[src/rtl/uart_fifo_interface.sv]
`default_nettype none
// uart_fifo_interface: 6809-side UART with 16x oversampled RX, RX/TX FIFOs,
// runtime parity/stop-bit selection, sticky errors, loopback and a maskable IRQ.

module uart_fifo_sync #(
    parameter int AW = 4
) (
    input  logic       clk,
    input  logic       reset,
    input  logic       flush,
    input  logic       push,
    input  logic [7:0] din,
    input  logic       pop,
    output logic [7:0] dout,
    output logic       full,
    output logic       empty
);
    localparam int DEPTH = 1 << AW;

    logic [7:0]    mem [DEPTH];
    logic [AW-1:0] wptr;
    logic [AW-1:0] rptr;
    logic [AW:0]   count;
    logic          do_push;
    logic          do_pop;

    assign full    = (count == (AW+1)'(DEPTH));
    assign empty   = (count == '0);
    assign do_push = push && !full && !flush;
    assign do_pop  = pop && !empty && !flush;
    assign dout    = mem[rptr];

    always_ff @(posedge clk) begin
        if (do_push) mem[wptr] <= din;
    end

    always_ff @(posedge clk or negedge reset) begin
        if (!reset) begin
            wptr  <= '0;
            rptr  <= '0;
            count <= '0;
        end else if (flush) begin
            wptr  <= '0;
            rptr  <= '0;
            count <= '0;
        end else begin
            if (do_push) wptr <= wptr + 1'b1;
            if (do_pop)  rptr <= rptr + 1'b1;
            if (do_push && !do_pop)      count <= count + 1'b1;
            else if (do_pop && !do_push) count <= count - 1'b1;
        end
    end
endmodule

module uart_fifo_interface #(
    parameter int CLK_DIV    = 577,
    parameter int FIFO_AW    = 4,
    parameter int OVERSAMPLE = 16
) (
    input  logic       clk,
    input  logic       reset,
    input  logic       i_cs,
    input  logic       i_rw,
    input  logic [1:0] i_addr,
    input  logic [7:0] i_wdata,
    output logic [7:0] o_rdata,
    output logic       o_irq_n,
    input  logic       i_uart_rx,
    output logic       o_uart_tx
);
    localparam int         DIV_W       = (CLK_DIV > 1) ? $clog2(CLK_DIV) : 1;
    localparam logic [3:0] LAST_SAMPLE = 4'(OVERSAMPLE - 1);
    localparam logic [3:0] MID_SAMPLE  = 4'(OVERSAMPLE / 2 - 1);

    typedef enum logic [2:0] {
        TX_IDLE, TX_START, TX_DATA, TX_PARITY, TX_STOP1, TX_STOP2
    } tx_state_t;

    typedef enum logic [2:0] {
        RX_IDLE, RX_START, RX_DATA, RX_PARITY, RX_STOP
    } rx_state_t;

    // ---------------- bus / register file ----------------
    logic       cs_q;
    logic       acc;
    logic       rd_acc;
    logic       wr_acc;
    logic [7:0] ctrl;
    logic       perr;
    logic       ferr;
    logic       ovr;
    logic [2:0] err_hold;
    logic [7:0] rx_hold;
    logic [7:0] rx_head;
    logic [7:0] status;
    logic [7:0] rd_mux;
    logic       err_clr;
    logic       irq_cond;

    logic       rx_ie;
    logic       tx_ie;
    logic       par_en;
    logic       par_odd;
    logic       two_stop;
    logic       loopback;

    // ---------------- tick / FIFOs ----------------
    logic [DIV_W-1:0] div_cnt;
    logic             tick;

    logic       txf_push;
    logic       txf_pop;
    logic [7:0] txf_dout;
    logic       txf_full;
    logic       txf_empty;
    logic       rxf_pop;
    logic       rxf_push;
    logic [7:0] rxf_dout;
    logic       rxf_full;
    logic       rxf_empty;

    // ---------------- TX ----------------
    tx_state_t  tx_state;
    tx_state_t  tx_state_n;
    logic [3:0] tx_scnt;
    logic [3:0] tx_scnt_n;
    logic [2:0] tx_bitn;
    logic [2:0] tx_bitn_n;
    logic [7:0] tx_shift;
    logic [7:0] tx_shift_n;
    logic       tx_par;
    logic       tx_par_n;
    logic       tx_line_n;
    logic       tx_done;
    logic       tx_bit_end;

    // ---------------- RX ----------------
    rx_state_t  rx_state;
    rx_state_t  rx_state_n;
    logic [3:0] rx_scnt;
    logic [3:0] rx_scnt_n;
    logic [2:0] rx_bitn;
    logic [2:0] rx_bitn_n;
    logic [7:0] rx_shift;
    logic [7:0] rx_shift_n;
    logic [1:0] rx_sync;
    logic       rx_line;
    logic       rx_bit_end;
    logic       rx_push_req;
    logic       rx_perr_set;
    logic       rx_ferr_set;

    assign rx_ie    = ctrl[0];
    assign tx_ie    = ctrl[1];
    assign par_en   = ctrl[2];
    assign par_odd  = ctrl[3];
    assign two_stop = ctrl[4];
    assign loopback = ctrl[5];

    assign acc     = i_cs && !cs_q;
    assign rd_acc  = acc && i_rw;
    assign wr_acc  = acc && !i_rw;
    assign err_clr = rd_acc && (i_addr == 2'd1);

    assign txf_push = wr_acc && (i_addr == 2'd0);
    assign rxf_pop  = rd_acc && (i_addr == 2'd0);
    assign rxf_push = rx_push_req;

    assign rx_head = rxf_empty ? 8'h00 : rxf_dout;
    assign status  = {~o_irq_n, perr, ferr, ovr, rxf_full, txf_full,
                      (!txf_empty || tx_state != TX_IDLE), !rxf_empty};

    assign irq_cond = (rx_ie && (!rxf_empty || perr || ferr || ovr)) ||
                      (tx_ie && txf_empty && tx_state == TX_IDLE);

    // The access strobe clears errors and pops data, so later cycles of the
    // same access replay what was seen at the strobe.
    always_comb begin
        rd_mux = 8'h00;
        case (i_addr)
            2'd0:    rd_mux = acc ? rx_head : rx_hold;
            2'd1:    rd_mux = acc ? status : (status | {1'b0, err_hold, 4'b0000});
            2'd2:    rd_mux = {2'b00, ctrl[5:0]};
            default: rd_mux = 8'h00;
        endcase
    end

    always_ff @(posedge clk or negedge reset) begin
        if (!reset) begin
            cs_q     <= 1'b0;
            o_rdata  <= 8'h00;
            rx_hold  <= 8'h00;
            err_hold <= 3'b000;
            ctrl     <= 8'h00;
            perr     <= 1'b0;
            ferr     <= 1'b0;
            ovr      <= 1'b0;
            o_irq_n  <= 1'b1;
        end else begin
            cs_q <= i_cs;
            if (acc) begin
                rx_hold  <= rx_head;
                err_hold <= {perr, ferr, ovr};
            end
            if (i_cs && i_rw) o_rdata <= rd_mux;
            if (wr_acc && i_addr == 2'd2) ctrl <= i_wdata;
            else                          ctrl[7:6] <= 2'b00;
            perr    <= (perr && !err_clr) || rx_perr_set;
            ferr    <= (ferr && !err_clr) || rx_ferr_set;
            ovr     <= (ovr && !err_clr) || (rx_push_req && rxf_full);
            o_irq_n <= !irq_cond;
        end
    end

    always_ff @(posedge clk or negedge reset) begin
        if (!reset) div_cnt <= '0;
        else if (div_cnt == DIV_W'(CLK_DIV - 1)) div_cnt <= '0;
        else div_cnt <= div_cnt + 1'b1;
    end
    assign tick = (div_cnt == DIV_W'(CLK_DIV - 1));

    uart_fifo_sync #(.AW(FIFO_AW)) u_tx_fifo (
        .clk   (clk),
        .reset (reset),
        .flush (ctrl[6]),
        .push  (txf_push),
        .din   (i_wdata),
        .pop   (txf_pop),
        .dout  (txf_dout),
        .full  (txf_full),
        .empty (txf_empty)
    );

    uart_fifo_sync #(.AW(FIFO_AW)) u_rx_fifo (
        .clk   (clk),
        .reset (reset),
        .flush (ctrl[7]),
        .push  (rxf_push),
        .din   (rx_shift),
        .pop   (rxf_pop),
        .dout  (rxf_dout),
        .full  (rxf_full),
        .empty (rxf_empty)
    );

    // ---------------- TX state machine ----------------
    assign tx_bit_end = tick && (tx_scnt == LAST_SAMPLE);

    always_comb begin
        tx_state_n = tx_state;
        tx_scnt_n  = tx_scnt;
        tx_bitn_n  = tx_bitn;
        tx_shift_n = tx_shift;
        tx_par_n   = tx_par;
        txf_pop    = 1'b0;
        tx_done    = 1'b0;
        tx_line_n  = 1'b1;

        if (tick) tx_scnt_n = tx_bit_end ? 4'd0 : tx_scnt + 4'd1;

        case (tx_state)
            TX_START:  if (tx_bit_end) begin
                           tx_state_n = TX_DATA;
                           tx_bitn_n  = 3'd0;
                       end
            TX_DATA:   if (tx_bit_end) begin
                           tx_shift_n = {1'b0, tx_shift[7:1]};
                           tx_bitn_n  = tx_bitn + 3'd1;
                           if (tx_bitn == 3'd7) tx_state_n = par_en ? TX_PARITY : TX_STOP1;
                       end
            TX_PARITY: if (tx_bit_end) tx_state_n = TX_STOP1;
            TX_STOP1:  if (tx_bit_end) begin
                           if (two_stop) tx_state_n = TX_STOP2;
                           else          tx_done    = 1'b1;
                       end
            TX_STOP2:  if (tx_bit_end) tx_done = 1'b1;
            default:   ;
        endcase

        // Reloading straight out of the last stop bit keeps frames gap-free.
        if ((tx_state == TX_IDLE && tick) || tx_done) begin
            if (!txf_empty) begin
                txf_pop    = 1'b1;
                tx_shift_n = txf_dout;
                tx_par_n   = (^txf_dout) ^ par_odd;
                tx_state_n = TX_START;
                tx_scnt_n  = 4'd0;
            end else begin
                tx_state_n = TX_IDLE;
            end
        end

        case (tx_state_n)
            TX_START:  tx_line_n = 1'b0;
            TX_DATA:   tx_line_n = tx_shift_n[0];
            TX_PARITY: tx_line_n = tx_par_n;
            default:   tx_line_n = 1'b1;
        endcase
    end

    always_ff @(posedge clk or negedge reset) begin
        if (!reset) begin
            tx_state  <= TX_IDLE;
            tx_scnt   <= 4'd0;
            tx_bitn   <= 3'd0;
            tx_shift  <= 8'h00;
            tx_par    <= 1'b0;
            o_uart_tx <= 1'b1;
        end else begin
            tx_state  <= tx_state_n;
            tx_scnt   <= tx_scnt_n;
            tx_bitn   <= tx_bitn_n;
            tx_shift  <= tx_shift_n;
            tx_par    <= tx_par_n;
            o_uart_tx <= tx_line_n;
        end
    end

    // ---------------- RX state machine ----------------
    assign rx_line    = loopback ? o_uart_tx : rx_sync[1];
    assign rx_bit_end = tick && (rx_scnt == LAST_SAMPLE);

    always_comb begin
        rx_state_n  = rx_state;
        rx_scnt_n   = rx_scnt;
        rx_bitn_n   = rx_bitn;
        rx_shift_n  = rx_shift;
        rx_push_req = 1'b0;
        rx_perr_set = 1'b0;
        rx_ferr_set = 1'b0;

        if (tick) rx_scnt_n = rx_bit_end ? 4'd0 : rx_scnt + 4'd1;

        case (rx_state)
            RX_IDLE:   if (tick && !rx_line) begin
                           rx_state_n = RX_START;
                           rx_scnt_n  = 4'd0;
                       end
            // Mid start bit: a line already back high was only a glitch.
            RX_START:  if (tick && rx_scnt == MID_SAMPLE) begin
                           rx_scnt_n  = 4'd0;
                           rx_bitn_n  = 3'd0;
                           rx_state_n = rx_line ? RX_IDLE : RX_DATA;
                       end
            RX_DATA:   if (rx_bit_end) begin
                           rx_shift_n = {rx_line, rx_shift[7:1]};
                           rx_bitn_n  = rx_bitn + 3'd1;
                           if (rx_bitn == 3'd7) rx_state_n = par_en ? RX_PARITY : RX_STOP;
                       end
            RX_PARITY: if (rx_bit_end) begin
                           rx_perr_set = (rx_line != ((^rx_shift) ^ par_odd));
                           rx_state_n  = RX_STOP;
                       end
            RX_STOP:   if (rx_bit_end) begin
                           rx_push_req = 1'b1;
                           rx_ferr_set = !rx_line;
                           rx_state_n  = RX_IDLE;
                       end
            default:   rx_state_n = RX_IDLE;
        endcase
    end

    always_ff @(posedge clk or negedge reset) begin
        if (!reset) begin
            rx_sync  <= 2'b11;
            rx_state <= RX_IDLE;
            rx_scnt  <= 4'd0;
            rx_bitn  <= 3'd0;
            rx_shift <= 8'h00;
        end else begin
            rx_sync  <= {rx_sync[0], i_uart_rx};
            rx_state <= rx_state_n;
            rx_scnt  <= rx_scnt_n;
            rx_bitn  <= rx_bitn_n;
            rx_shift <= rx_shift_n;
        end
    end
endmodule

`default_nettype wire
[config.mk]
export PLATFORM = asap7
export DESIGN_NAME = uart_fifo_interface
export DESIGN_NICKNAME = d
export VERILOG_FILES = /design/src/rtl/uart_fifo_interface.sv
export SDC_FILE = /design/constraint.sdc
export NUM_CORES = 1
export LEC_CHECK = 0
export BUFFER_PORTS_ARGS = -buffer_cell BUFx2_ASAP7_75t_R
export CAP_MARGIN = 25
export CORE_MARGIN = 2
export CORE_UTILIZATION = 40
export CORNER = BC
export DETAILED_ROUTE_END_ITERATION = 10
export GPL_ROUTABILITY_DRIVEN = 0
export PLACE_DENSITY = 0.67
export SLEW_MARGIN = 20
export SYNTH_ARGS = -nofsm -noshare
export SYNTH_HDL_FRONTEND = slang
export SYNTH_HIERARCHICAL = 1
export SYNTH_MINIMUM_KEEP_SIZE = 0
export SYNTH_SLANG_ARGS = --single-unit
[constraint.sdc]
# times in ps, capacitances in fF
create_clock -name clk -period 630 [get_ports clk]
set_input_delay 94.5 -clock clk [delete_from_list [all_inputs] [get_ports clk]]
set_output_delay 94.5 -clock clk [all_outputs]
set_load 5 [all_outputs]
==> results of run 1 <==
## cells in the final DEF, fill, tap and decap left out, types with 18 or more instances in the layout
cell type and count:
AND2x2 50, AND3x1 52, AO21x1 221, BUFx16f 18, BUFx2 25, DFFASRHQNx1 108
DFFHQNx1 256, INVx1 207, NAND2x1 276, NOR2x1 161, OA211x2 130, OA21x2 162
OAI21x1 46, OR2x2 24, OR3x1 53, OR4x1 32, TIEHIx1 108, XNOR2x2 26
## where the power goes
part	leakage [nW]	switching, mW	internal, mW
combinational	122	0.287	0.341
clock	8.11	0.312	0.350
sequential	44.1	0.0683	0.905
## sequential cells by signal, indices dropped and copies added, names as in the netlist, 5 cells and up
signal / flops
u_tx_fifo/count: 5
tx_shift: 8
u_tx_fifo/mem: 128
rx_hold: 8
u_rx_fifo/count: 5
o_rdata: 8
div_cnt: 10
ctrl: 8
rx_shift: 8
u_rx_fifo/mem: 128
## routing by layer
layer  GRT usage (%)  vias up
M2              16.6     9729
M3              13.4      783
M1                 -     6807
M7                 0        -
M5             0.904        0
M6                 0        0
M4              1.08       56
## layout make-up
cell class	count	area share [%]
sequential	364	41.1
multi-input combinational	1344	47.4
timing repair buffer	30	0.872
tie	108	1.68
clock buffer	28	2.73
tap	241	2.50
inverter	213	3.35
clock inverter	7	0.291
## worst max-delay path: cells and delay by family, from the launching register on
family | cells | cell delay (ps)
AOI/OAI and AO/OA | 3 | 101
buffers and inverters | 2 | 130
and+or+nand+nor | 2 | 35
xor gates and xnor gates | 4 | 88
DFF | 1 | 41
## worst paths after layout
| path | start | end | slack (ps) |
|---|---|---|---|
| worst max register to register | u_tx_fifo/rptr[1]$_DFFE_PN0P_ | tx_par$_DFF_PN0_ | 181 |
| min in group asynchronous | reset | u_rx_fifo/count[3]$_DFFE_PN0P_ | 46 |
| worst min-delay path | i_uart_rx | rx_sync[0]$_DFF_PN1_ | 23 |
| worst max-delay path | u_tx_fifo/rptr[1]$_DFFE_PN0P_ | tx_par$_DFF_PN0_ | 181 |
| max in group asynchronous | reset | rx_sync[1]$_DFF_PN1_ | 460 |
| worst min register to register | rx_sync[0]$_DFF_PN1_ | rx_sync[1]$_DFF_PN1_ | 32 |
## kinds of logic (layout without fill, tap and decap cells)
kind of cell    Yosys count  after routing
simple gates            692            692
compound gates          615            615
buf+inv                 370            278
flops                   364            364
xor+xnor                 33             33
fa+ha+maj                 4              4
other cells               3            108
## per-stage QoR
stage / utilization, % / std cells / hold slack (ps) / area, sq um
floorplan: - / 2186 / 30.8 / 278
global placement: 40.4 / 2300 / 31.6 / 272
detailed placement: 40.4 / 2300 / 32.2 / 272
CTS: 41.6 / 2335 / 18.2 / 281
global route: 41.6 / 2335 / 18.1 / 281
finish: 41.6 / 2335 / 23.4 / 281
## cell usage after synthesis, types with 3 or more instances
cell         number
NAND2x1         276
DFFHQNx1        256
AO21x1          221
INVx1           207
OA21x2          162
NOR2x1          161
OA211x2         130
DFFASRHQNx1     108
BUFx2            81
OR3x1            53
AND3x1           52
AND2x2           50
OAI21x1          46
BUFx3            42
OR4x1            32
BUFx6f           28
XNOR2x2          26
OR2x2            24
AND4x1           15
AO21x2           14
AOI21x1          14
AO221x1           9
NOR3x1            7
OA31x2            7
XOR2x2            7
AO32x1            6
INVx2             5
NAND3x1           5
AND5x1            4
BUFx4f            4
NAND2x2           3
OR5x1             3
TIEHIx1           3
==> impl_metrics.ini, run 1 <==
[clock_tree]
clk_pin_slew_ps = 14
cts_resized = 0
ctsHoldBuffers = 0
cts_buffers = 20
cts_buffer_depth = 3
cts_setup_buffers = 0
clock_latency_ps = 71
cts_tree = built
ctsRootBufferMaster = BUFx8
cts.sinks = 364
htreeDepth = 1

[timing]
setup_viol = 0
min_period_ps = 449
rsz0062_at_grt = false
hold_viol = 0
fin_crit_sh_pct = 71.3
maxSlewViolCount = 0
setup_tns_ps = 0
finClkSkew_ps = 8.88
max_slew.worst_pin.slew_ps = 267
relSlewSlack_pct = 16.5
fmax_mhz = 2230
timing.final.ws_setup_ps = 181

[setup_path]
critPathArrivalTime_ps = 505
critical_path.max_fanout = 51
critPathKind = register to register
crit_path_end_kind = register
crit_chain = BUFx3 -> INVx1 -> OA211x2 -> OR3x1 -> AND3x1 -> AO21x1 -> XNOR2x2 -> XNOR2x2 -> XNOR2x2 -> XNOR2x2 -> OA21x2
required_ps = 686
startpoint_type = register
slowest_delay_ps = 98
worstRegToRegCells = 11
cpMostUsedCell = XNOR2x2
slowest_stage = INVx1

[floorplan]
dieWidth_um = 30.1
dieHeight_um = 30.1
initial_core_util_pct = 40.5
core-area_sq_um = 675
rows = 96
ioPinCount = 25
dieArea_sq_um = 908

[min_path]
hold_path_depth = 1
holdCritPathClass = primary input to register

[logic_synthesis]
synth_ff_type = DFFHQNx1
netlist_area_sq_um = 273
ys_async_sr_fraction_pct = 29.7
ys_seq_area_share_pct = 42.3
synth_compound_area_share_pct = 23.5
synth_cells = 2081
netlist_top_cells_area = DFFHQNx1, DFFASRHQNx1, NAND2x1, AO21x1, OA21x2
ys_types = 47
yosys.area_share.simple_pct = 23.1
yosysTopAreaCell = DFFHQNx1
ys.warnings.count = 34
ys_ff_latch = 364
synth_xor_area_share_pct = 1.94
synth-adder-area-share_pct = 0.246
avgSynthCellArea_sq_um = 0.131
synth.top_cell.area_share_pct = 27.3
synth_comb_area_leader = compound AO/OA/AOI/OAI gates

[grt]
grt_pass1_vias = 15443
track_usage_pct = 6.60
grt_max_degree = 109
grt_pass1_wl_um = 8040
grt_overflow_total = 0

[detailed_routing]
drc = 0
dr.pass1.iters = 4
dr_wl_m3_um = 2500
wl_m2_um = 2210
drt-total-wl_um = 5150
drtIter0Drc = 378
dr_wl_m4_um = 364
dr_total_vias = 17375
wl_per_cell_um = 2.20
ant_nets = 0
routed_via_density = 7.44
topRoutingLayerUsed = M5

[final_layout]
seqCellArea_sq_um = 116
diodes = 0
drive_above_1_share_pct = 24.1
n_fill_cell = 3150
multi_input_area_sq_um = 133
fin_nets = 2098
area_growth_pct = 2.89

[placed_design]
place_hpwl_um = 3430
io_buffer_count = 24
post-place-ws_ps = 214

[pwr]
power_mw = 2.26
p_leak_nw = 174
powerDensity_nw_per_um2 = 8060
irDropWorstVdd_mv = 3.58

[run]
drv_cap = 0

[run_status]
outcome = finished, final reports clean
No activity file was read; power rests on OpenSTA's default activity.
==> run 2, diff against run 1 <==
PLACE_DENSITY = 0.69   (was 0.67)
clock period = 380 ps   (was 630 ps; I/O delays follow)
==> run 2 against run 1 <==
Effect of this change:
- via count grew 0.82%
- sequential power increased by 65%
- final cell count is 1.8% higher
- cell area rose by 1.3%
- register-to-register slack got worse by 150 ps
- flip-flop and latch count is the same
- hold slack got worse by 18 ps
- sequential share of layout area shrank 0.55 points
- core utilization increased by 0.56 points
- maximum frequency is 27% higher
- largest cell class unchanged
==> impl_metrics.ini, run 2 (synthesis results as in run 1) <==
[clock_tree]
cts.sinks = 364
htreeDepth = 1
cts_buffers = 21
cts_buffer_depth = 3
clock_latency_ps = 73
cts_tree = built
ctsRootBufferMaster = BUFx8
clk_pin_slew_ps = 17

[min_path]
hp-start = i_uart_rx
hold_path_depth = 3
holdCritPathClass = primary input to register
whs_endpoint = rx_sync[0]$_DFF_PN1_

[timing]
relSlewSlack_pct = 46.3
hold_viol = 0
setup_viol = 0
fmax_mhz = 2830
fin_crit_sh_pct = 93.0
setup_tns_ps = 0
min_period_ps = 353
maxSlewViolCount = 0
hold_ws_ps = 5.86
finClkSkew_ps = 10.0
max_slew.worst_pin.slew_ps = 172
rsz0062_at_grt = false
timing.final.ws_setup_ps = 26.8

[floorplan]
core-area_sq_um = 675
rows = 96
initial_core_util_pct = 40.5
dieWidth_um = 30.1
ioPinCount = 25
dieHeight_um = 30.1
dieArea_sq_um = 908

[setup_path]
cp-startpoint = tx_state[2]$_DFF_PN0_
critPathArrivalTime_ps = 410
r2r_slack_ps = 27
worstRegToRegCells = 14
required_ps = 437
critical_path.max_fanout = 7
r2r_end = u_tx_fifo/count[3]$_DFFE_PN0P_
startpoint_type = register
crit_path_end_kind = register
r2r-start = tx_state[2]$_DFF_PN0_
critPathKind = register to register

[placed_design]
io_buffer_count = 24
place_hpwl_um = 3430
post-place-ws_ps = 37.7
place_inst = 2335

[grt]
grt_overflow_total = 0
track_usage_pct = 6.57
grt_pass1_wl_um = 8000
grt_pass1_vias = 15438
grt_max_degree = 69

[run]
drv_cap = 0

[pwr]
irDropWorstVdd_mv = 6.26
powerDensity_nw_per_um2 = 13200
power_mw = 3.75
p_leak_nw = 179

[detailed_routing]
dr.pass1.iters = 4
drtIter0Drc = 447
ant_nets = 0
drc = 0
wl_per_cell_um = 2.14
drt-total-wl_um = 5070
dr_total_vias = 17518
routed_via_density = 7.37

[final_layout]
diodes = 0
area_growth_pct = 4.28
layout_commonest_cell = NAND2x1
mostFrequentLayoutCells = NAND2x1, DFFHQNx1, AO21x1
final_cells = 2376
fin_nets = 2138
n_fill_cell = 3177
drive_above_1_share_pct = 25.6
top_regs = u_rx_fifo/mem: 128 flops, u_tx_fifo/mem: 128 flops, div_cnt: 10 flops

[run_status]
outcome = finished, final reports clean
## run 2: what timing repair did
| action | CTS | global route |
|---|---|---|
| hold buffers | 4 | 0 |
| setup buffers | 0 | 0 |
| gates resized for setup | 0 | 0 |
| endpoints found under the setup margin | 0 | 0 |
| endpoints found under the hold margin | 2 | 0 |
## run 2: layout make-up
type                    count  area, sq um  share of cell area, %
well taps                 241         7.03                   2.47
flip-flops and latches    364          116                   40.6
clock buffers              28         7.48                   2.63
repair buffers             69         5.98                   2.10
tie cells                 108         4.72                   1.66
multi-input cells        1344          133                   46.8
clock inverters             9         1.27                  0.446
inverters                 213         9.42                   3.31
## run 2: how the worst max path moves through the flow
stage / endpoint / depth (start not counted) / slack (ps)
CTS: u_tx_fifo/count[3]$_DFFE_PN0P_ / 14 / 34
detailed placement: u_rx_fifo/mem[9][2]$_DFFE_PP_ / 11 / 38
finish: u_tx_fifo/count[3]$_DFFE_PN0P_ / 14 / 27
global route: u_tx_fifo/count[3]$_DFFE_PN0P_ / 14 / 19
floorplan: u_rx_fifo/count[3]$_DFFE_PN0P_ / 15 / 11
global placement: u_rx_fifo/mem[13][2]$_DFFE_PP_ / 11 / 43
## run 2: layer usage
layer	up-vias	wire length, um	global-route usage (%)
M1	6888	-	-
M2	9779	2180	16.9
M3	796	2470	13.3
M4	55	362	0.942
M5	0	61	0.786
M6	0	0	0
M7	-	0	0
## run 2: power by group
group / switching [mW] / internal [mW] / total (mW)
Combinational: 0.476 / 0.560 / 1.04
Sequential: 0.112 / 1.50 / 1.61
Clock: 0.531 / 0.567 / 1.10
Total: 1.12 / 2.63 / 3.75
## run 2: per-stage QoR
| stage | area (sq um) | utilization [%] |
|---|---|---|
| 2_1_floorplan | 278 | - |
| 3_3_place_gp | 276 | 40.9 |
| 3_5_place_dp | 276 | 40.9 |
| 4_1_cts | 285 | 42.2 |
| 5_1_grt | 285 | 42.2 |
| 6_report | 285 | 42.2 |
## run 2: worst max-delay path: stages, from the launching register on
cell and delay, ps:
DFFASRHQNx1 58, INVx1 23, OA211x2 26, AOI21x1 10, OR4x2 35, INVx2 7, INVx1 19, OA211x2 35
NAND2x1 18, MAJx2 23, FAx1 15, INVx1 15, AO21x1 17, AO32x1 20, AO21x1 12
==> run 3, diff against run 2 <==
BUFFER_PORTS_ARGS = -buffer_cell BUFx3_ASAP7_75t_R   (was -buffer_cell BUFx2_ASAP7_75t_R)
==> run 3 against run 2 <==
Effect of this change:
- hold slack got worse by 0.53 ps
- power up 0.87%
- critical path depth stayed put
- sequential share of layout area decreased by 0.060 points
- die area unchanged
- critical path type unchanged
- non-clock buffer count did not move
- maximum frequency is 0.75% higher
- critical endpoint unchanged
- worst setup slack gained 2.6 ps
- largest cell class unchanged
==> impl_metrics.ini, run 3 (synthesis results as in run 1) <==
[grt]
grt_pass1_vias = 15711
grt_max_degree = 68
grt_pass1_wl_um = 8030
track_usage_pct = 6.56
grt_overflow_total = 0

[final_layout]
drive_above_1_share_pct = 25.5
layout_commonest_cell = NAND2x1
fin_nets = 2137
n_fill_cell = 3181
top_regs = u_rx_fifo/mem: 128 flops, u_tx_fifo/mem: 128 flops, div_cnt: 10 flops
multi_input_area_sq_um = 133
mostFrequentLayoutCells = NAND2x1, DFFHQNx1, AO21x1
area_growth_pct = 4.44
seqCellArea_sq_um = 116
diodes = 0

[clock_tree]
clk_pin_slew_ps = 14
ctsHoldBuffers = 4
cts_buffer_depth = 3
cts_setup_buffers = 0
cts_resized = 0
ctsRootBufferMaster = BUFx8
cts_buffers = 20
htreeDepth = 1
cts_tree = built
cts.sinks = 364
clock_latency_ps = 72

[setup_path]
r2r_end = u_tx_fifo/count[3]$_DFFE_PN0P_
slowest_delay_ps = 57
startpoint_type = register
critical_path.max_fanout = 7
slowest_stage = DFFASRHQNx1
r2r_slack_ps = 29
critPathArrivalTime_ps = 406
critPathKind = register to register
crit_chain = INVx1 -> OA211x2 -> AOI21x1 -> OR4x2 -> INVx2 -> INVx1 -> OA211x2 -> NAND2x1 -> MAJx2 -> FAx1 -> INVx1 -> AO21x1 -> AO32x1 -> AO21x1
worstRegToRegCells = 14
required_ps = 435
r2r-start = tx_state[2]$_DFF_PN0_
cpMostUsedCell = INVx1
crit_path_end_kind = register

[min_path]
holdCritPathClass = primary input to async pin

[pwr]
p_leak_nw = 179
irDropWorstVdd_mv = 7.16
powerDensity_nw_per_um2 = 13300

[floorplan]
ioPinCount = 25
dieHeight_um = 30.1
rows = 96
core-area_sq_um = 675
dieWidth_um = 30.1
dieArea_sq_um = 908
initial_core_util_pct = 40.5

[timing]
setup_viol = 0
fin_crit_sh_pct = 92.3
fmax_mhz = 2850
rsz0062_at_grt = false
setup_tns_ps = 0
max_slew.worst_pin.slew_ps = 164
hold_viol = 0
maxSlewViolCount = 0
relSlewSlack_pct = 48.9
finClkSkew_ps = 9.05
min_period_ps = 351
hold_ws_ps = 5.33

[placed_design]
io_buffer_count = 24
place_hpwl_um = 3460

[run_status]
outcome = finished, final reports clean

[detailed_routing]
dr_total_vias = 17515
drtIter0Drc = 396
dr_wl_m3_um = 2460
drt-total-wl_um = 5090
ant_nets = 0
wl_per_cell_um = 2.14
dr_wl_m4_um = 378
drc = 0
routed_via_density = 7.37
wl_m2_um = 2180
dr.pass1.iters = 4

[run]
drv_cap = 0
==> run 3: changes by cell type in the layout (fill, tap and decap cells not counted), sizes merged <==
cell,before,now
INV,220,219
==> run 3: report_power, final <==
group | internal, mW | switching, mW
Clock | 0.584 | 0.529
Combinational | 0.577 | 0.472
Sequential | 1.50 | 0.118
==> run 3: critical path: cells and delay by family, from the launching register on <==
kind,cells,cell delay (ps)
compound gates,6,121
buf+inv,4,63
flops,1,57
fa+ha+maj,2,38
simple gates,2,53
==> run 3: worst max path at each step <==
| stage | startpoint | end | slack (ps) |
|---|---|---|---|
| 2_1_floorplan | div_cnt[8]$_DFF_PN0_ | u_rx_fifo/count[3]$_DFFE_PN0P_ | 11 |
| 3_3_place_gp | tx_state[2]$_DFF_PN0_ | u_tx_fifo/count[3]$_DFFE_PN0P_ | 46 |
| 3_5_place_dp | tx_state[2]$_DFF_PN0_ | u_tx_fifo/count[3]$_DFFE_PN0P_ | 38 |
| 4_1_cts | tx_state[2]$_DFF_PN0_ | u_tx_fifo/count[3]$_DFFE_PN0P_ | 32 |
| 5_1_grt | tx_state[2]$_DFF_PN0_ | u_tx_fifo/count[3]$_DFFE_PN0P_ | 17 |
| 6_report | tx_state[2]$_DFF_PN0_ | u_tx_fifo/count[3]$_DFFE_PN0P_ | 29 |
==> run 3: area by class of cell <==
cell class / instances / area share (%)
multi-input cells: 1344 / 46.7
flip-flops and latches: 364 / 40.5
inverters: 213 / 3.30
clock buffers: 28 / 2.69
well taps: 241 / 2.46
repair buffers: 69 / 2.22
tie cells: 108 / 1.66
clock inverters: 8 / 0.404
==> run 3: stage by stage <==
| stage | power [mW] | util (%) | area (sq um) | instances | setup WS, ps |
|---|---|---|---|---|---|
| floorplan | 2.59 | - | 278 | 2186 | 10.6 |
| global placement | 2.70 | 40.9 | 276 | 2335 | 45.6 |
| detailed placement | 2.71 | 40.9 | 276 | 2335 | 37.7 |
| CTS | 3.79 | 42.3 | 285 | 2375 | 32.3 |
| global route | 3.88 | 42.3 | 285 | 2375 | 16.7 |
| finish | 3.78 | 42.3 | 285 | 2375 | 29.4 |
==> run 3: layer usage <==
layer | up-vias | global-route usage [%] | share of wire, %
M7 | - | 0 | 0
M6 | 0 | 0 | 0
M5 | 0 | 0.825 | 1.4
M4 | 53 | 1.07 | 7.4
M3 | 758 | 13.3 | 48
M2 | 9818 | 16.6 | 43
M1 | 6886 | - | -
